The PDK used here is IHP SG13G2 with a modified .lib file: the timing, capacitance and power values were changed, while the .lef, .gds and wire RC files are unchanged. All results below are for the modified .lib, and differ from what the original PDK gives.

===== src/rtl/product_accumulator_pkg.sv =====
// Shared types and default widths for the product accumulator slice.
// PROD_W matches the multiplier product; ACC_W adds 8 guard bits.
package product_accumulator_pkg;

   localparam int PROD_W_DEF = 32;
   localparam int ACC_W_DEF  = 40;
   localparam int LEN_W_DEF  = 8;

   typedef enum logic {
      ACCUM = 1'b0,
      HOLD  = 1'b1
   } state_t;

endpackage


===== src/rtl/acc_sat_adder.sv =====
// ACC_W-bit unsigned adder reporting the carry out of the top bit.
// With PRODUCT_ACCUMULATOR_SAT_EN defined, the sum clamps to all-ones on carry.
module acc_sat_adder #(
   parameter int ACC_W = 40
) (
   input  logic [ACC_W-1:0] a,
   input  logic [ACC_W-1:0] b,
   output logic [ACC_W-1:0] sum,
   output logic             carry
);

   logic [ACC_W:0] raw;

   assign raw   = {1'b0, a} + {1'b0, b};
   assign carry = raw[ACC_W];

`ifdef PRODUCT_ACCUMULATOR_SAT_EN
   // Once clamped, later terms keep carrying (or add zero), so the sum stays pinned.
   assign sum = carry ? {ACC_W{1'b1}} : raw[ACC_W-1:0];
`else
   assign sum = raw[ACC_W-1:0];
`endif

endmodule


===== src/rtl/product_accumulator.sv =====
// Streaming dot-product accumulator fed by the multiplier PRODUCT stream.
// Optional clamp-on-overflow is compiled in with PRODUCT_ACCUMULATOR_SAT_EN.
module product_accumulator
   import product_accumulator_pkg::*;
#(
   parameter int PROD_W = PROD_W_DEF,
   parameter int ACC_W  = ACC_W_DEF,
   parameter int LEN_W  = LEN_W_DEF
) (
   input  logic              CLK,
   input  logic              RST_N,
   input  logic              IN_VALID,
   output logic              IN_READY,
   input  logic [PROD_W-1:0] PRODUCT,
   input  logic              IN_LAST,
   output logic              OUT_VALID,
   input  logic              OUT_READY,
   output logic [ACC_W-1:0]  ACC_OUT,
   output logic [LEN_W-1:0]  OUT_COUNT,
   output logic              OVERFLOW
);

   state_t             state;
   state_t             state_next;
   logic [ACC_W-1:0]   acc;
   logic [ACC_W-1:0]   sum;
   logic               carry;
   logic [LEN_W-1:0]   cnt;
   logic [LEN_W-1:0]   cnt_inc;
   logic               ovf;
   logic               accept;

   // Both handshake flags come straight from the state register, no input feedthrough.
   assign IN_READY  = (state == ACCUM);
   assign OUT_VALID = (state == HOLD);
   assign accept    = IN_VALID && IN_READY;
   assign cnt_inc   = (cnt == {LEN_W{1'b1}}) ? cnt : cnt + LEN_W'(1);

   acc_sat_adder #(
      .ACC_W(ACC_W)
   ) u_adder (
      .a    (acc),
      .b    (ACC_W'(PRODUCT)),
      .sum  (sum),
      .carry(carry)
   );

   always_ff @(posedge CLK) begin
      if (!RST_N) begin
         state <= ACCUM;
      end else begin
         state <= state_next;
      end
   end

   always_comb begin
      state_next = state;
      case (state)
         ACCUM:   if (accept && IN_LAST) state_next = HOLD;
         HOLD:    if (OUT_READY) state_next = ACCUM;
         default: state_next = ACCUM;
      endcase
   end

   // The final term goes straight into the result registers and restarts the running sum.
   always_ff @(posedge CLK) begin
      if (!RST_N) begin
         acc       <= '0;
         cnt       <= '0;
         ovf       <= 1'b0;
         ACC_OUT   <= '0;
         OUT_COUNT <= '0;
         OVERFLOW  <= 1'b0;
      end else if (accept) begin
         if (IN_LAST) begin
            ACC_OUT   <= sum;
            OUT_COUNT <= cnt_inc;
            OVERFLOW  <= ovf | carry;
            acc       <= '0;
            cnt       <= '0;
            ovf       <= 1'b0;
         end else begin
            acc <= sum;
            cnt <= cnt_inc;
            ovf <= ovf | carry;
         end
      end
   end

endmodule


===== config.mk =====
export PLATFORM = ihp-sg13g2
export DESIGN_NAME = product_accumulator
export DESIGN_NICKNAME = d
export VERILOG_FILES = /design/src/rtl/product_accumulator_pkg.sv /design/src/rtl/acc_sat_adder.sv /design/src/rtl/product_accumulator.sv
export SDC_FILE = /design/constraint.sdc
export NUM_CORES = 1
export LEC_CHECK = 0
export ABC_AREA = 1
export BUFFER_PORTS_ARGS = -buffer_cell sg13g2_buf_1
export CAP_MARGIN = 15
export CORE_AREA = 35 35 238 241
export CTS_CLUSTER_SIZE = 8
export DETAILED_ROUTE_END_ITERATION = 12
export DIE_AREA = 0 0 273 276
export LIB_FILES = /design/modified/sg13g2_stdcell_typ_1p20V_25C.lib
export PLACE_DENSITY = 0.45
export SYNTH_ARGS = -nofsm -noshare
export SYNTH_HDL_FRONTEND = slang
export SYNTH_HIERARCHICAL = 1
export SYNTH_SLANG_ARGS = --single-unit

===== constraint.sdc =====
create_clock -name CLK -period 2 [get_ports CLK]
set_input_delay 0.5 -clock CLK [delete_from_list [all_inputs] [get_ports CLK]]
set_output_delay 0.5 -clock CLK [all_outputs]
set_load 0.02 [all_outputs]

===== ihp-sg13g2_excerpts/config.mk =====
# From ihp-sg13g2/config.mk (excerpt)
# The design's config.mk overrides what is set with ?=.
export DONT_USE_CELLS += \
sg13g2_lgcp_1 \
sg13g2_sighold \
sg13g2_slgcp_1 \
sg13g2_dfrbp_2
export CORE_MARGIN ?= 17.5
export PLACE_DENSITY ?= 0.65
export MIN_ROUTING_LAYER    ?= Metal2
export MAX_ROUTING_LAYER    ?= Metal5

===== ihp-sg13g2_excerpts/tech.lef =====
# From ihp-sg13g2/lef/sg13g2_tech.lef (excerpt)
LAYER Metal1
  TYPE ROUTING ;
  DIRECTION HORIZONTAL ;
  PITCH 0.42 ;
  WIDTH 0.16 ;
END Metal1
LAYER Metal2
  TYPE ROUTING ;
  DIRECTION VERTICAL ;
  PITCH 0.48 ;
  WIDTH 0.20 ;
END Metal2
LAYER Metal3
  TYPE ROUTING ;
  DIRECTION HORIZONTAL ;
  PITCH 0.42 ;
  WIDTH 0.20 ;
END Metal3
LAYER Metal4
  TYPE ROUTING ;
  DIRECTION VERTICAL ;
  PITCH 0.48 ;
  WIDTH 0.20 ;
END Metal4
LAYER Metal5
  TYPE ROUTING ;
  DIRECTION HORIZONTAL ;
  PITCH 0.42 ;
  WIDTH 0.20 ;
END Metal5
# From ihp-sg13g2/lef/sg13g2_stdcell.lef (excerpt)
SITE CoreSite
  CLASS CORE ;
  SIZE 0.48 BY 3.78 ;
END CoreSite

===== ihp-sg13g2_excerpts/setRC.tcl =====
# From ihp-sg13g2/setRC.tcl (excerpt)
# Resistance in kohm and capacitance in pF, per um of wire. Final timing uses extracted values instead.
set_layer_rc -layer Metal2 -resistance 2.53519E-03 -capacitance 1.69121E-04
set_layer_rc -layer Metal3 -resistance 1.54329E-03 -capacitance 1.82832E-04
set_layer_rc -layer Metal4 -resistance 6.31424E-04 -capacitance 1.66454E-04
set_layer_rc -layer Metal5 -resistance 6.84051E-04 -capacitance 8.57431E-05
set_wire_rc -signal -resistance 2.07259E-03 -capacitance 1.73072E-04
set_wire_rc -clock -resistance 2.48603E-03 -capacitance 1.44812E-04

===== ihp-sg13g2_excerpts/modified/cells.lib =====
/* modified .lib: these are not the original PDK's values */
/* An excerpt, not the whole library; the values are the modified ones that the flow read. It holds,
   for a selection of cell families, the type with the most total area after synthesis (run 1). Some
   cells of the worst setup path after synthesis (run 1) are included. Delay tables are given for
   some arcs of that path, cut to the rows and columns near its slews and loads. Where several
   tables fit an arc's edges, the slowest sets its delay; tables that set no delay on this path are
   left out. The other tables are samples, cut to their first index points. Everything else is left
   out. */
/* /design/modified/sg13g2_stdcell_typ_1p20V_25C.lib (modified) */
library (sg13g2_stdcell_typ_1p20V_25C) {
  delay_model : table_lookup;
  capacitive_load_unit (1,pf);
  leakage_power_unit : "1pW";
  time_unit : "1ns";
  voltage_unit : "1V";
  nom_voltage : 1.2;
  power_lut_template (POWER_7x7ds1) {
    variable_1 : input_transition_time;
    variable_2 : total_output_net_capacitance;
  }
  lu_table_template (TIMING_DELAY_7x7ds1) {
    variable_1 : input_net_transition;
    variable_2 : total_output_net_capacitance;
  }
  power_lut_template (passive_POWER_7x1ds1) {
    variable_1 : input_transition_time;
  }
  cell (sg13g2_a21oi_1) {
    area : 9.072;
    cell_leakage_power : 99.595;
    pin (Y) {
      direction : "output";
      function : "!((A1*A2)+B1)";
      max_capacitance : 0.3;
      timing () {
        related_pin : "A1";
        timing_sense : negative_unate;
        timing_type : combinational;
        cell_rise (TIMING_DELAY_7x7ds1) {
          index_1 ("0.0186, 0.0966");
          index_2 ("0.001, 0.0234");
          values ( \
            "0.0337753, 0.128666", \
            "0.0523064, 0.152037" \
          );
        }
      }
    }
    pin (A1) {
      direction : "input";
      capacitance : 0.00316462;
      rise_capacitance : 0.00313522;
      fall_capacitance : 0.00319402;
    }
    pin (A2) {
      direction : "input";
      capacitance : 0.00320196;
      rise_capacitance : 0.00325061;
      fall_capacitance : 0.00315332;
    }
    pin (B1) {
      direction : "input";
      capacitance : 0.0030222;
      rise_capacitance : 0.00309624;
      fall_capacitance : 0.00294818;
    }
  }
  cell (sg13g2_a21oi_2) {
    area : 14.5152;
    pin (Y) {
      direction : "output";
      function : "!((A1*A2)+B1)";
      max_capacitance : 0.6;
      timing () {
        related_pin : "A1";
        timing_sense : negative_unate;
        timing_type : combinational;
        cell_fall (TIMING_DELAY_7x7ds1) {
          index_1 ("0.0186, 0.0966");
          index_2 ("0.001, 0.0468");
          values ( \
            "0.025988, 0.0962129", \
            "0.0458812, 0.126475" \
          );
        }
      }
    }
    pin (A1) {
      direction : "input";
      capacitance : 0.00610369;
      rise_capacitance : 0.00604602;
      fall_capacitance : 0.00616136;
    }
    pin (A2) {
      direction : "input";
      capacitance : 0.00638429;
      rise_capacitance : 0.00647993;
      fall_capacitance : 0.00628866;
    }
    pin (B1) {
      direction : "input";
      capacitance : 0.00592212;
      rise_capacitance : 0.00607073;
      fall_capacitance : 0.00577349;
    }
  }
  cell (sg13g2_and2_1) {
    area : 9.072;
    cell_leakage_power : 144.491;
    pin (X) {
      direction : "output";
      function : "(A*B)";
      max_capacitance : 0.3;
      timing () {
        related_pin : "A";
        timing_sense : positive_unate;
        timing_type : combinational;
        cell_rise (TIMING_DELAY_7x7ds1) {
          index_1 ("0.0186, 0.0966");
          index_2 ("0.001, 0.0234");
          values ( \
            "0.052375, 0.106715", \
            "0.0778049, 0.132914" \
          );
        }
      }
    }
    pin (A) {
      direction : "input";
      capacitance : 0.00272054;
      rise_capacitance : 0.00272248;
      fall_capacitance : 0.00271859;
    }
    pin (B) {
      direction : "input";
      capacitance : 0.00271365;
      rise_capacitance : 0.00277077;
      fall_capacitance : 0.00265653;
    }
  }
  cell (sg13g2_buf_1) {
    area : 7.2576;
    cell_leakage_power : 75.0156;
    pin (X) {
      direction : "output";
      function : "A";
      max_capacitance : 0.3;
      timing () {
        related_pin : "A";
        timing_sense : positive_unate;
        timing_type : combinational;
        cell_rise (TIMING_DELAY_7x7ds1) {
          index_1 ("0.0186, 0.0966");
          index_2 ("0.001, 0.0234");
          values ( \
            "0.0472159, 0.109549", \
            "0.0788256, 0.141767" \
          );
        }
      }
    }
    pin (A) {
      direction : "input";
      capacitance : 0.00215022;
      rise_capacitance : 0.00217809;
      fall_capacitance : 0.00212235;
    }
  }
  cell (sg13g2_dfrbpq_1) {
    area : 48.9888;
    cell_leakage_power : 342.046;
    pin (Q) {
      direction : "output";
      function : "IQ";
      max_capacitance : 0.3;
      timing () {
        related_pin : "CLK";
        timing_sense : non_unate;
        timing_type : rising_edge;
        cell_rise (TIMING_DELAY_7x7ds1) {
          index_1 ("0.0186, 0.0966");
          index_2 ("0.001, 0.0234, 0.039");
          values ( \
            "0.123486, 0.175029, 0.209249", \
            "0.153168, 0.205165, 0.239476" \
          );
        }
      }
    }
    pin (CLK) {
      direction : "input";
      capacitance : 0.00288047;
      rise_capacitance : 0.00308812;
      fall_capacitance : 0.0026382;
      internal_power () {
        rise_power (passive_POWER_7x1ds1) {
          index_1 ("0.0186, 0.0966");
          values ( \
            "0.0153551, 0.0148181" \
          );
        }
      }
    }
    pin (D) {
      direction : "input";
      capacitance : 0.0014764;
      rise_capacitance : 0.00146591;
      fall_capacitance : 0.00148691;
    }
    pin (RESET_B) {
      direction : "input";
      capacitance : 0.00529013;
      rise_capacitance : 0.00530045;
      fall_capacitance : 0.00528152;
    }
    ff (IQ,IQN) {
      clear : "RESET_B'";
      clocked_on : "CLK";
      next_state : "D";
    }
  }
  cell (sg13g2_inv_1) {
    area : 5.4432;
    cell_leakage_power : 77.4939;
    pin (Y) {
      direction : "output";
      function : "!(A)";
      max_capacitance : 0.3;
      timing () {
        related_pin : "A";
        timing_sense : negative_unate;
        timing_type : combinational;
        cell_rise (TIMING_DELAY_7x7ds1) {
          index_1 ("0.0186, 0.0966, 0.174");
          index_2 ("0.001, 0.0234");
          values ( \
            "0.0135727, 0.056032", \
            "0.02629, 0.0840701", \
            "0.0326431, 0.10628" \
          );
        }
      }
    }
    pin (A) {
      direction : "input";
      capacitance : 0.00266673;
      rise_capacitance : 0.00271486;
      fall_capacitance : 0.00261861;
    }
  }
  cell (sg13g2_nand2_1) {
    area : 7.2576;
    cell_leakage_power : 71.4961;
    pin (Y) {
      direction : "output";
      function : "!(A*B)";
      max_capacitance : 0.3;
      timing () {
        related_pin : "B";
        timing_sense : negative_unate;
        timing_type : combinational;
        cell_fall (TIMING_DELAY_7x7ds1) {
          index_1 ("0.0186, 0.0966");
          index_2 ("0.001, 0.0234, 0.039");
          values ( \
            "0.0273475, 0.0999765, 0.14965", \
            "0.0465616, 0.128747, 0.179032" \
          );
        }
      }
      internal_power () {
        related_pin : "B";
        rise_power (POWER_7x7ds1) {
          index_1 ("0.0186, 0.0966");
          index_2 ("0.001, 0.0234, 0.039");
          values ( \
            "0.00214833, 0.00231082, 0.00228364", \
            "0.00198032, 0.00216089, 0.00216662" \
          );
        }
      }
    }
    pin (A) {
      direction : "input";
      capacitance : 0.00265506;
      rise_capacitance : 0.00269343;
      fall_capacitance : 0.00261668;
    }
    pin (B) {
      direction : "input";
      capacitance : 0.00273987;
      rise_capacitance : 0.00284835;
      fall_capacitance : 0.00263138;
    }
  }
  cell (sg13g2_nand2_2) {
    area : 10.8864;
    pin (Y) {
      direction : "output";
      function : "!(A*B)";
      max_capacitance : 0.6;
      timing () {
        related_pin : "A";
        timing_sense : negative_unate;
        timing_type : combinational;
        cell_fall (TIMING_DELAY_7x7ds1) {
          index_1 ("0.0186, 0.0966");
          index_2 ("0.001, 0.0468, 0.078");
          values ( \
            "0.021652, 0.10022, 0.152088", \
            "0.0379581, 0.13251, 0.185009" \
          );
        }
      }
    }
    pin (A) {
      direction : "input";
      capacitance : 0.00514429;
      rise_capacitance : 0.00522948;
      fall_capacitance : 0.00505911;
    }
    pin (B) {
      direction : "input";
      capacitance : 0.00525608;
      rise_capacitance : 0.00547613;
      fall_capacitance : 0.00503603;
    }
  }
  cell (sg13g2_nand3_1) {
    area : 9.072;
    pin (Y) {
      direction : "output";
      function : "!(A*B*C)";
      max_capacitance : 0.3;
      timing () {
        related_pin : "A";
        timing_sense : negative_unate;
        timing_type : combinational;
        cell_fall (TIMING_DELAY_7x7ds1) {
          index_1 ("0.0186, 0.0966");
          index_2 ("0.001, 0.0234");
          values ( \
            "0.0342651, 0.14059", \
            "0.0541481, 0.169323" \
          );
        }
      }
    }
    pin (A) {
      direction : "input";
      capacitance : 0.00264939;
      rise_capacitance : 0.00268248;
      fall_capacitance : 0.0026163;
    }
    pin (B) {
      direction : "input";
      capacitance : 0.00276873;
      rise_capacitance : 0.00286572;
      fall_capacitance : 0.00267174;
    }
    pin (C) {
      direction : "input";
      capacitance : 0.00274084;
      rise_capacitance : 0.00285223;
      fall_capacitance : 0.00262944;
    }
  }
  cell (sg13g2_nor2_1) {
    area : 7.2576;
    cell_leakage_power : 73.8019;
    pin (Y) {
      direction : "output";
      function : "!(A+B)";
      max_capacitance : 0.3;
      timing () {
        related_pin : "A";
        timing_sense : negative_unate;
        timing_type : combinational;
        cell_rise (TIMING_DELAY_7x7ds1) {
          index_1 ("0.0186, 0.0966");
          index_2 ("0.001, 0.0234, 0.039");
          values ( \
            "0.0494985, 0.204042, 0.309981", \
            "0.0774205, 0.240767, 0.347063" \
          );
        }
      }
    }
    pin (A) {
      direction : "input";
      capacitance : 0.00297987;
      rise_capacitance : 0.00295194;
      fall_capacitance : 0.0030078;
    }
    pin (B) {
      direction : "input";
      capacitance : 0.00286068;
      rise_capacitance : 0.00293291;
      fall_capacitance : 0.00278843;
    }
  }
  cell (sg13g2_o21ai_1) {
    area : 9.072;
    cell_leakage_power : 101.312;
    pin (Y) {
      direction : "output";
      function : "!((A1+A2)*B1)";
      max_capacitance : 0.3;
      timing () {
        related_pin : "A2";
        timing_sense : negative_unate;
        timing_type : combinational;
        cell_rise (TIMING_DELAY_7x7ds1) {
          index_1 ("0.0186, 0.0966");
          index_2 ("0.001, 0.0234");
          values ( \
            "0.039769, 0.147128", \
            "0.0597702, 0.171355" \
          );
        }
      }
      internal_power () {
        related_pin : "B1";
        rise_power (POWER_7x7ds1) {
          index_1 ("0.0186, 0.0966");
          index_2 ("0.001, 0.0234, 0.039");
          values ( \
            "0.00224398, 0.00292447, 0.00291437", \
            "0.00204077, 0.00261173, 0.00266336" \
          );
        }
      }
    }
    pin (A1) {
      direction : "input";
      capacitance : 0.00256238;
      rise_capacitance : 0.00263278;
      fall_capacitance : 0.00249198;
    }
    pin (A2) {
      direction : "input";
      capacitance : 0.00253886;
      rise_capacitance : 0.00268093;
      fall_capacitance : 0.00239678;
    }
    pin (B1) {
      direction : "input";
      capacitance : 0.00243932;
      rise_capacitance : 0.00250771;
      fall_capacitance : 0.00237093;
    }
  }
  cell (sg13g2_or2_1) {
    area : 9.072;
    cell_leakage_power : 119.491;
    pin (X) {
      direction : "output";
      function : "(A+B)";
      max_capacitance : 0.3;
      timing () {
        related_pin : "A";
        timing_sense : positive_unate;
        timing_type : combinational;
        cell_rise (TIMING_DELAY_7x7ds1) {
          index_1 ("0.0186, 0.0966, 0.174");
          index_2 ("0.001, 0.0234, 0.039");
          values ( \
            "0.0636944, 0.138245, 0.187325", \
            "0.105689, 0.180832, 0.229971", \
            "0.132772, 0.208896, 0.257989" \
          );
        }
      }
    }
    pin (A) {
      direction : "input";
      capacitance : 0.00286375;
      rise_capacitance : 0.00285279;
      fall_capacitance : 0.0028747;
    }
    pin (B) {
      direction : "input";
      capacitance : 0.00266466;
      rise_capacitance : 0.00272479;
      fall_capacitance : 0.00260451;
    }
  }
  cell (sg13g2_tiehi) {
    area : 7.2576;
    cell_leakage_power : 68.518;
    pin (L_HI) {
      direction : "output";
      function : "1";
    }
  }
  cell (sg13g2_xor2_1) {
    area : 14.5152;
    cell_leakage_power : 231.021;
    pin (X) {
      direction : "output";
      function : "(A^B)";
      max_capacitance : 0.3;
      timing () {
        related_pin : "B";
        timing_sense : positive_unate;
        timing_type : combinational;
        when : "!A";
        cell_rise (TIMING_DELAY_7x7ds1) {
          index_1 ("0.0186, 0.0966");
          index_2 ("0.001, 0.0234, 0.039");
          values ( \
            "0.0538983, 0.14641, 0.210396", \
            "0.0764467, 0.170522, 0.23505" \
          );
        }
      }
    }
    pin (A) {
      direction : "input";
      capacitance : 0.00511329;
      rise_capacitance : 0.00517415;
      fall_capacitance : 0.00505242;
    }
    pin (B) {
      direction : "input";
      capacitance : 0.00457069;
      rise_capacitance : 0.00464293;
      fall_capacitance : 0.00449846;
    }
  }
}

# results with the modified .lib
## Use of the excerpt's cells after synthesis (run 1)

Instances and area:

| cell type | number | total area (sq um) |
|---|---|---|
| dfrbpq_1 | 99 | 4,849.9 |
| nand2_1 | 255 | 1,850.7 |
| o21ai_1 | 106 | 961.6 |
| inv_1 | 164 | 892.7 |
| a21oi_1 | 69 | 626.0 |
| xor2_1 | 27 | 391.9 |
| or2_1 | 29 | 263.1 |
| nand2_2 | 23 | 250.4 |
| and2_1 | 20 | 181.4 |
| nand3_1 | 19 | 172.4 |
| buf_1 | 17 | 123.4 |
| a21oi_2 | 7 | 101.6 |
| nor2_1 | 11 | 79.8 |
| tiehi | 1 | 7.3 |
| types not in the excerpt (12) | 50 | 609.6 |
| all cells | 897 | 11,361.8 |

## Cell delays on the worst setup path before layout (run 1)

OpenSTA, ideal clock, no wires.

| start of the path | value |
|---|---|
| path type | input-to-reg |
| arrival at the input port | 0.5000 ns |

Arcs:

| cell type | arc | edge in and out | input transition (ns) | fanout | output load (pF) | cell delay (ns) |
|---|---|---|---|---|---|---|
| xor2_1 | B->X | rise->rise | 0.0000 | 2 | 0.0098 | 0.0846 |
| nand2_2 | A->Y | rise->fall | 0.0787 | 2 | 0.0050 | 0.0422 |
| o21ai_1 | A2->Y | fall->rise | 0.0302 | 2 | 0.0099 | 0.0855 |
| nand2_2 | A->Y | rise->fall | 0.0907 | 2 | 0.0074 | 0.0498 |
| nand2_2 | A->Y | fall->rise | 0.0368 | 2 | 0.0058 | 0.0252 |
| nand3_1 | A->Y | rise->fall | 0.0198 | 3 | 0.0099 | 0.0767 |
| nand2_2 | A->Y | fall->rise | 0.0825 | 2 | 0.0058 | 0.0348 |
| nand3_1 | A->Y | rise->fall | 0.0271 | 3 | 0.0099 | 0.0789 |
| nand2_2 | A->Y | fall->rise | 0.0825 | 2 | 0.0054 | 0.0342 |
| nand3_1 | A->Y | rise->fall | 0.0264 | 1 | 0.0051 | 0.0557 |
| nand2_2 | A->Y | fall->rise | 0.0528 | 2 | 0.0107 | 0.0350 |
| a21oi_2 | A1->Y | rise->fall | 0.0298 | 2 | 0.0069 | 0.0381 |
| o21ai_1 | A2->Y | fall->rise | 0.0302 | 3 | 0.0105 | 0.0883 |
| nand3_1 | A->Y | rise->fall | 0.0945 | 2 | 0.0082 | 0.0908 |
| nand2_2 | A->Y | fall->rise | 0.0792 | 2 | 0.0107 | 0.0412 |
| a21oi_2 | A1->Y | rise->fall | 0.0336 | 3 | 0.0093 | 0.0429 |
| o21ai_1 | A2->Y | fall->rise | 0.0353 | 2 | 0.0073 | 0.0746 |
| nand3_1 | A->Y | rise->fall | 0.0746 | 2 | 0.0051 | 0.0690 |
| o21ai_1 | A2->Y | fall->rise | 0.0584 | 1 | 0.0046 | 0.0678 |
| xor2_1 | B->X | rise->rise | 0.0594 | 2 | 0.0056 | 0.0847 |
| nand2_1 | B->Y | rise->fall | 0.0585 | 1 | 0.0032 | 0.0448 |
| a21oi_1 | A1->Y | fall->rise | 0.0304 | 1 | 0.0015 | 0.0386 |

| at the end point | value |
|---|---|
| arrival time | 1.7835 ns |
| data required time | 1.9040 ns |
| slack | 0.1205 ns |

# results with the modified .lib
==> impl_metrics.py, run 1 <==
metrics = {
    "timing": {
        "drv_slew": 0,
        "rsz0062_at_grt": "true",
        "slew_headroom_pct": 88.0,
        "fin_ws_ns": 0.146,
        "hold_viol": 0,
        "tightest_slew_ns": 0.301,
        "finalSetupViolCount": 0,
        "max_freq_mhz": 539,
        "finalCritPeriodShare_pct": 92.7,
        "skew_ns": 0.00353,
        "drv_fanout": 1,
        "period_minus_slack_ns": 1.85,
    },
    "synth": {
        "synth_xor_area_share_pct": 5.88,
        "synth_seq_cells": 99,
        "syn-cell-area_mm2": 0.0114,
        "yosys.area_share.simple_pct": 26.2,
        "synth_warnings": 4,
        "dominantRegCellSynth": "dfrbpq_1",
        "avgSynthCellArea_um2": 12.7,
        "synthCells": 897,
        "yosys-mux-area-fraction_pct": 0,
        "synth_compound_area_share_pct": 15.0,
        "synth.distinct_cells": 26,
        "ys_seq_area_share_pct": 42.7,
        "synth_comb_area_leader": "simple AND/OR/NAND/NOR gates",
    },
    "layout": {
        "stdcell_count": 1181,
        "diodes": 0,
        "area_delta_synth_final_pct": 23.8,
        "nNetsFinal": 1207,
        "seq_area_mm2": 0.00485,
        "multiInputGateArea_mm2": 0.00538,
        "final_cell_mix": "nand2_1, inv_1, buf_1",
        "nFillCells": 2800,
        "layout_commonest_cell": "nand2_1",
        "drive_above_1_share_pct": 5.59,
    },
    "setup_path": {
        "end_kind": "register",
        "path_cells": "buf_16 > xor2_1 > nand2_2 > o21ai_1 > nand2_2 > nand2_2 > nand3_1 > nand2_2 > nand3_1 > nand2_2 > nand3_1 > nand2_2 > a21oi_2 > o21ai_1 > nand3_1 > nand2_2 > a21oi_2 > o21ai_1 > nand3_1 > o21ai_1 > xor2_1 > nand2_1 > a21oi_2",
        "crit_family": "simple AND/OR/NAND/NOR gates",
        "crit_arrival_ns": 2.04,
        "cpMaxStageDelayCell": "nand3_1",
        "path_depth": 23,
        "crit_type": "input pin to register",
        "ff2ff_path_depth": 22,
        "endpoint": "acc[37]",
        "path_max_fanout": 3,
        "r2r-start": "acc[1]",
        "r2r_slack_ns": 0.25,
        "required_ns": 2.18,
        "r2r_end": "acc[37]",
        "cp_common_cell": "nand2_2",
        "critPathLaunchType": "input pin",
        "startpoint": "PRODUCT[1]",
        "cp_num_buf_inv": 1,
        "slowest_delay_ns": 0.11,
    },
    "power_and_ir_drop": {
        "leakage_nw": 1930,
        "p_per_area_mw_per_mm2": 482,
        "ir_drop_v": 0.0170,
    },
    "clocking": {
        "clk_latency_ns": 0.28,
        "cts_num_sinks": 99,
        "cts_tree": "built",
        "cts_buffers": 17,
        "clock-root-buffer": "buf_8",
        "clock_path_buffers": 2,
        "path_clk_slew_ns": 0.03,
        "htreeDepth": 4,
    },
    "global_route": {
        "grt_pass1_vias": 6133,
        "grt_pass1_wl_mm": 39.4,
        "grt_overflow_total": 0,
        "grt_max_degree": 17,
        "antenna_found_initial": 0,
        "track_usage_pct": 4.57,
    },
    "placed_design": {
        "dp_hpwl_mm": 21.5,
        "preCtsSetupSlack_ns": -0.194,
        "io_buffers": 87,
        "dp_cells": 1142,
        "gp_congestion": 0.504,
    },
    "floorplan": {
        "initial_core_util_pct": 28.0,
        "rows": 53,
        "tap_cells": 0,
        "dieArea_mm2": 0.0753,
        "io_pins": 88,
        "die_w_um": 273,
        "die_h_um": 276,
        "core_mm2": 0.0406,
    },
    "run": {
        "maxCapViolations": 0,
    },
    "routing": {
        "drc": 0,
        "via_per_inst": 4.87,
        "wl_per_cell_um": 21.7,
        "ant_nets": 0,
        "vias": 5752,
        "wl_mm": 25.6,
        "dr.first_iter.drc_count": 166,
        "drtPass1Iterations": 4,
    },
    "hold_path": {
        "hp-class": "register to register",
    },
    "status": {
        "status": "complete, but fails checks",
        "violations": "fanout limit",
    },
}
[routing by layer]
layer	vias to the layer above	wire length (um)	track usage [%]
Metal1	3280	-	-
Metal2	2435	13800	10.8
Metal3	37	11500	7.74
Metal4	0	279	0
Metal5	-	0	0
[logic make-up (layout without fill, tap and decap cells)]
| logic type | after synthesis | in the layout |
|---|---|---|
| flip-flops | 99 | 99 |
| other | 2 | 115 |
| AND/OR/NAND/NOR | 375 | 375 |
| buffers and inverters | 192 | 363 |
| AO/OA/AOI/OAI | 183 | 183 |
| XOR/XNOR | 46 | 46 |
[cell type report]
cell class | count | area share (%)
Sequential cell | 99 | 34.5
Timing Repair Buffer | 168 | 9.12
Clock inverter | 13 | 0.503
Multi-Input combinational cell | 604 | 38.2
Inverter | 165 | 6.40
Clock buffer | 17 | 5.33
Tie cell | 115 | 5.93
[report_power, final]
| group | internal (mW) | switching, mW |
|---|---|---|
| combinational | 0.273 | 0.366 |
| sequential | 3.90 | 0.0337 |
| clock | 1.56 | 0.647 |
| total | 5.74 | 1.05 |
[worst min-delay path: cells and delay by family, from the launching register on]
family          cells  cell delay, ns
compound gates      1            0.02
flops               1            0.14
simple gates        1            0.03
[state kept, by name, summed over array words and instances, names as in the netlist]
| register | flops |
|---|---|
| ACC_OUT | 40 |
| OUT_COUNT | 8 |
| OUT_VALID | 1 |
| OVERFLOW | 1 |
| acc | 40 |
| cnt | 8 |
| ovf | 1 |
[cells in the mapped netlist (all sizes together) (2+ instances only)]
cell | count | area [um2]
o21ai | 106 | 962
nor2 | 11 | 79.8
nor2b | 2 | 18.1
nand4 | 3 | 32.7
nand2b | 8 | 72.6
or2 | 33 | 307
inv | 165 | 900
dfrbpq | 99 | 4850
and2 | 20 | 181
nand3 | 19 | 172
xor2 | 27 | 392
nand2 | 278 | 2100
xnor2 | 19 | 276
buf | 27 | 254
a21oi | 76 | 728
[through the flow]
step / hold slack (ns) / TNS [ns] / total power, mW / instance area (um2) / util, %
finish: 0.210 / 0 / 6.79 / 14100 / 34.7
global route: 0.218 / -0.0762 / 7.02 / 14100 / 34.7
CTS: 0.214 / 0 / 6.85 / 13900 / 34.3
detailed placement: 0.207 / -3.49 / 4.61 / 13100 / 32.3
global placement: 0.205 / -2.35 / 4.61 / 13100 / 32.3
floorplan: 0.199 / 0 / 4.40 / 12200 / -
[timing repair]
action / in CTS / in global routing
endpoints found under the setup margin: 0 / 19
gates resized for setup: 0 / 11
hold buffers: 0 / 0
setup buffers: 0 / 9
[worst min path at each step]
stage	end	cells past startpoint	start	slack [ns]
floorplan	ovf	2	ovf	0.20
global placement	ACC_OUT[10]	2	ACC_OUT[10]	0.21
detailed placement	ACC_OUT[3]	2	ACC_OUT[3]	0.21
CTS	ACC_OUT[3]	2	ACC_OUT[3]	0.21
global route	ACC_OUT[3]	2	ACC_OUT[3]	0.22
finish	ACC_OUT[3]	2	ACC_OUT[3]	0.21
Note: power is estimated with default switching activity, not from simulation.
==> run 2: changes to the inputs <==
--- a/config.mk
+++ b/config.mk
@@ -14,6 +14,7 @@
 export DIE_AREA = 0 0 273 276
 export LIB_FILES = /design/modified/sg13g2_stdcell_typ_1p20V_25C.lib
 export PLACE_DENSITY = 0.45
+export SETUP_SLACK_MARGIN = 0.5
 export SYNTH_ARGS = -nofsm -noshare
 export SYNTH_HDL_FRONTEND = slang
 export SYNTH_HIERARCHICAL = 1
# results with the modified .lib
==> impl_metrics.py, run 2 (same netlist as run 1, synthesis figures left out) <==
metrics = {
    "status": {
        "status": "complete, but fails checks",
        "violations": "fanout limit, setup timing",
    },
    "timing": {
        "fin_ws_ns": -0.00129,
        "max_freq_mhz": 500,
        "slew_headroom_pct": 87.7,
        "period_minus_slack_ns": 2.00,
        "tightest_slew_ns": 0.308,
        "hold_viol": 0,
        "rsz0062_at_grt": "true",
        "drv_slew": 0,
        "finalCritPeriodShare_pct": 100,
        "drv_fanout": 1,
        "skew_ns": 0.0172,
        "finalSetupViolCount": 1,
    },
    "floorplan": {
        "tap_cells": 0,
        "die_h_um": 276,
        "initial_core_util_pct": 28.0,
        "core_mm2": 0.0406,
        "dieArea_mm2": 0.0753,
        "io_pins": 88,
        "die_w_um": 273,
        "rows": 53,
    },
    "layout": {
        "drive_above_1_share_pct": 10.3,
        "nNetsFinal": 1230,
        "multiInputGateArea_mm2": 0.00553,
        "stdcell_count": 1204,
        "final_cell_mix": "nand2_1, inv_1, buf_1",
        "reg_top3": "ACC_OUT x40, acc x40",
        "area_delta_synth_final_pct": 26.8,
        "fin_area_mm2": 0.0144,
        "seq_area_mm2": 0.00485,
        "layout_commonest_cell": "nand2_1",
        "nFillCells": 2780,
        "diodes": 0,
    },
    "global_route": {
        "track_usage_pct": 4.65,
        "antenna_found_initial": 0,
        "grt_overflow_total": 0,
        "grt_max_degree": 17,
        "grt_pass1_vias": 6337,
        "grt_pass1_wl_mm": 40.1,
    },
    "clocking": {
        "htreeDepth": 4,
        "cts_buffers": 17,
        "clock-root-buffer": "buf_8",
        "cts_tree": "built",
        "cts_num_sinks": 99,
        "clock_path_buffers": 2,
        "clk_latency_ns": 0.29,
        "cts_hold_buf": 0,
        "path_clk_slew_ns": 0.03,
    },
    "power_and_ir_drop": {
        "leakage_nw": 1910,
        "p_per_area_mw_per_mm2": 475,
        "ir_drop_v": 0.0340,
    },
    "routing": {
        "via_per_inst": 4.90,
        "dr_wl_metal3_mm": 12.4,
        "wl_metal4_um": 203,
        "wl_mm": 25.9,
        "dr.first_iter.drc_count": 209,
        "drtPass1Iterations": 4,
        "wl_metal2_mm": 13.3,
        "wl_per_cell_um": 21.5,
        "ant_nets": 0,
        "drc": 0,
        "vias": 5903,
    },
    "setup_path": {
        "end_kind": "register",
        "crit_arrival_ns": 2.20,
        "path_max_fanout": 2,
        "required_ns": 2.20,
        "critPathLaunchType": "input pin",
        "crit_type": "input pin to register",
    },
    "run": {
        "maxCapViolations": 0,
    },
    "placed_design": {
        "dp_cells": 1134,
        "dp_hpwl_mm": 21.2,
        "gp_congestion": 0.511,
        "io_buffers": 87,
        "place_area_mm2": 0.0130,
    },
    "hold_path": {
        "hp-class": "register to register",
    },
}
==> run 2: cell count changes in the layout (fill, tap and decap cells not counted), sizes merged <==
cell / previous run / this run
buf: 185 / 208
==> run 2: area by class of cell <==
cell class,count,share of cell area [%]
Clock buffer,17,5.20
Tie cell,115,5.79
Timing Repair Buffer,191,10.2
Clock inverter,13,0.491
Sequential cell,99,33.7
Multi-Input combinational cell,604,38.4
Inverter,165,6.30
==> run 2: metal layers <==
layer / track usage, % / part of all wire, % / vias to the layer above
Metal1: - / - / 3326
Metal2: 10.5 / 51 / 2529
Metal3: 8.25 / 48 / 48
Metal4: 0.0168 / 0.78 / 0
Metal5: 0 / 0 / -
==> run 2: what timing repair did <==
action	4_1_cts	5_1_grt
setup buffers	33	7
pin swaps	27	53
hold endpoints to repair	0	0
gates resized for setup	13	52
endpoints found under the setup margin	46	58
==> run 2: worst paths after layout <==
kind               start     endpoint  slack (ns)  cells past startpoint
min reg2reg  ACC_OUT[10]  ACC_OUT[10]        0.21                      2
min          ACC_OUT[10]  ACC_OUT[10]        0.21                      2
max           PRODUCT[1]   ACC_OUT[5]      -0.001                     28
max reg2reg       acc[1]   ACC_OUT[5]        0.09                     27
==> run 2: where the power goes <==
group          internal [mW]  switching (mW)
sequential              3.90          0.0332
combinational          0.300           0.386
clock                   1.57           0.659
total                   5.77            1.08
==> run 2: stage by stage <==
stage / setup WS, ns / utilization [%] / power (mW) / hold WS [ns] / TNS, ns
6_report: -0.00129 / 35.5 / 6.84 / 0.211 / -0.00129
3_5_place_dp: -0.236 / 32.1 / 4.60 / 0.208 / -4.73
4_1_cts: 0.137 / 34.9 / 6.88 / 0.215 / 0
5_1_grt: -0.0673 / 35.5 / 7.09 / 0.219 / -0.141
2_1_floorplan: 0.121 / - / 4.40 / 0.199 / 0
3_3_place_gp: -0.209 / 32.1 / 4.60 / 0.205 / -4.09
==> run 2: critical path, cell delays in order <==
cell     delay [ns]
buf_16         0.05
xor2_1         0.09
nand2_2        0.04
o21ai_1        0.09
nand2_2        0.06
nand2_2        0.03
buf_1          0.06
buf_1          0.06
buf_1          0.06
buf_1          0.06
buf_1          0.06
buf_1          0.06
buf_1          0.06
buf_1          0.07
buf_2          0.07
buf_2          0.07
buf_2          0.06
buf_2          0.06
buf_2          0.07
buf_2          0.06
buf_2          0.06
buf_2          0.07
buf_2          0.07
a21oi_2        0.04
nor2b_2        0.07
buf_1          0.08
inv_1          0.02
o21ai_1        0.05
==> run 3: changes to the inputs <==
--- a/config.mk
+++ b/config.mk
@@ -9,12 +9,13 @@
 export BUFFER_PORTS_ARGS = -buffer_cell sg13g2_buf_1
 export CAP_MARGIN = 15
 export CORE_AREA = 35 35 238 241
-export CTS_CLUSTER_SIZE = 8
+export CTS_CLUSTER_SIZE = 6
 export DETAILED_ROUTE_END_ITERATION = 12
 export DIE_AREA = 0 0 273 276
 export LIB_FILES = /design/modified/sg13g2_stdcell_typ_1p20V_25C.lib
 export PLACE_DENSITY = 0.45
 export SETUP_SLACK_MARGIN = 0.5
+export SKIP_CTS_REPAIR_TIMING = 1
 export SYNTH_ARGS = -nofsm -noshare
 export SYNTH_HDL_FRONTEND = slang
 export SYNTH_HIERARCHICAL = 1
# results with the modified .lib
==> impl_metrics.py, run 3 (same netlist as run 1, synthesis figures left out) <==
metrics = {
    "global_route": {
        "grt_pass1_vias": 6203,
        "grt_max_degree": 17,
        "track_usage_pct": 4.53,
        "grt_overflow_total": 0,
        "antenna_found_initial": 0,
        "grt_pass1_wl_mm": 38.9,
    },
    "setup_path": {
        "path_max_fanout": 3,
        "crit_family": "simple AND/OR/NAND/NOR gates",
        "ff2ff_path_depth": 22,
        "slowest_delay_ns": 0.14,
        "critPathLaunchType": "input pin",
        "cp_common_cell": "nand2_2",
        "r2r_end": "acc[37]",
        "cpMaxStageDelayCell": "nand3_1",
        "crit_type": "input pin to register",
        "r2r-start": "acc[1]",
        "cp_num_buf_inv": 1,
        "required_ns": 2.19,
        "crit_arrival_ns": 2.12,
        "end_kind": "register",
        "r2r_slack_ns": 0.15,
        "path_cells": "buf_16 > xor2_1 > nand2_2 > o21ai_1 > nand2_2 > nand2_2 > nand3_1 > nand2_2 > nand3_1 > nand2_2 > nand3_1 > nand2_2 > a21oi_2 > o21ai_1 > nand3_1 > nand2_2 > a21oi_2 > o21ai_1 > nand3_1 > o21ai_1 > xor2_1 > nand2_1 > a21oi_1",
    },
    "clocking": {
        "clock-root-buffer": "buf_8",
        "path_clk_slew_ns": 0.03,
        "cts_buffers": 17,
        "cts_tree": "built",
        "clk_latency_ns": 0.29,
        "cts_num_sinks": 99,
        "htreeDepth": 4,
        "clock_path_buffers": 2,
    },
    "status": {
        "status": "complete, but fails checks",
        "violations": "fanout limit",
    },
    "timing": {
        "slew_headroom_pct": 87.7,
        "tightest_slew_ns": 0.308,
        "skew_ns": 0.0172,
        "drv_fanout": 1,
        "rsz0062_at_grt": "true",
        "fin_ws_ns": 0.0695,
        "finalSetupViolCount": 0,
        "period_minus_slack_ns": 1.93,
        "drv_slew": 0,
        "holdWs_ns": 0.211,
        "max_freq_mhz": 518,
        "hold_viol": 0,
        "finalCritPeriodShare_pct": 96.5,
    },
    "power_and_ir_drop": {
        "p_per_area_mw_per_mm2": 482,
        "finalPower_mw": 6.81,
        "ir_drop_v": 0.0322,
        "leakage_nw": 1930,
    },
    "routing": {
        "wl_metal2_mm": 13.0,
        "dr_wl_metal3_mm": 12.2,
        "ant_nets": 0,
        "vias": 5747,
        "via_per_inst": 4.88,
        "wl_per_cell_um": 21.5,
        "drc": 0,
        "wl_metal4_um": 122,
        "drtPass1Iterations": 4,
        "wl_mm": 25.3,
        "dr.first_iter.drc_count": 176,
    },
    "layout": {
        "nNetsFinal": 1203,
        "fin_area_mm2": 0.0141,
        "reg_top3": "ACC_OUT x40, acc x40",
        "layout_commonest_cell": "nand2_1",
        "drive_above_1_share_pct": 8.24,
        "diodes": 0,
        "final_cell_mix": "nand2_1, inv_1, buf_1",
        "area_delta_synth_final_pct": 24.4,
    },
    "floorplan": {
        "initial_core_util_pct": 28.0,
        "io_pins": 88,
        "dieArea_mm2": 0.0753,
        "core_mm2": 0.0406,
        "die_w_um": 273,
        "die_h_um": 276,
        "rows": 53,
        "tap_cells": 0,
    },
    "run": {
        "maxCapViolations": 0,
    },
    "hold_path": {
        "hp-class": "register to register",
        "min_path_cells": 2,
        "holdPathEnd": "ACC_OUT[10]",
        "holdCritStartpoint": "ACC_OUT[10]",
    },
    "placed_design": {
        "io_buffers": 87,
        "place_area_mm2": 0.0130,
        "dp_hpwl_mm": 21.2,
        "preCtsSetupSlack_ns": -0.236,
        "gp_congestion": 0.511,
    },
}
[run 3: cell count changes in the layout (fill, tap and decap cells not counted), sizes merged]
| cell | change |
|---|---|
| buf | -27 |
[run 3: power by group]
| part | switching, mW | internal, mW |
|---|---|---|
| clock | 0.658 | 1.57 |
| combinational | 0.372 | 0.276 |
| sequential | 0.0331 | 3.90 |
| total | 1.06 | 5.74 |
[run 3: how the worst max path moves through the flow]
stage | startpoint | end | depth (start not counted)
3_5_place_dp | PRODUCT[1] | acc[37] | 23
3_3_place_gp | PRODUCT[1] | acc[37] | 23
2_1_floorplan | PRODUCT[1] | acc[37] | 22
6_report | PRODUCT[1] | acc[37] | 23
5_1_grt | PRODUCT[0] | acc[37] | 24
4_1_cts | PRODUCT[1] | acc[37] | 23
[run 3: layout make-up]
type / count / area [um2]
Timing Repair Buffer: 164 / 1250
Inverter: 165 / 905
Fill cell: 2802 / 26500
Clock inverter: 13 / 70.8
Sequential cell: 99 / 4850
Tie cell: 115 / 835
Clock buffer: 17 / 749
Multi-Input combinational cell: 604 / 5470
[run 3: worst register-to-register path, delay by kind of cell, from the launching register on]
kind | cells | stage delay [ns]
compound gates | 7 | 0.54
simple gates | 13 | 0.85
xor+xnor | 2 | 0.21
flops | 1 | 0.17
[run 3: metal layers]
| metal | vias to the layer above | track usage, % | part of all wire [%] |
|---|---|---|---|
| Metal2 | 2451 | 10.1 | 51 |
| Metal1 | 3269 | - | - |
| Metal4 | 0 | 0 | 0.48 |
| Metal5 | - | 0 | 0 |
| Metal3 | 27 | 8.16 | 48 |
[run 3: stage by stage]
| step | utilization [%] | setup TNS [ns] | instances |
|---|---|---|---|
| finish | 34.8 | 0 | 1177 |
| global route | 34.8 | -0.139 | 1177 |
| detailed placement | 32.1 | -4.73 | 1134 |
| floorplan | - | 0 | 1010 |
| global placement | 32.1 | -4.09 | 1134 |
| CTS | 34.2 | 0 | 1164 |
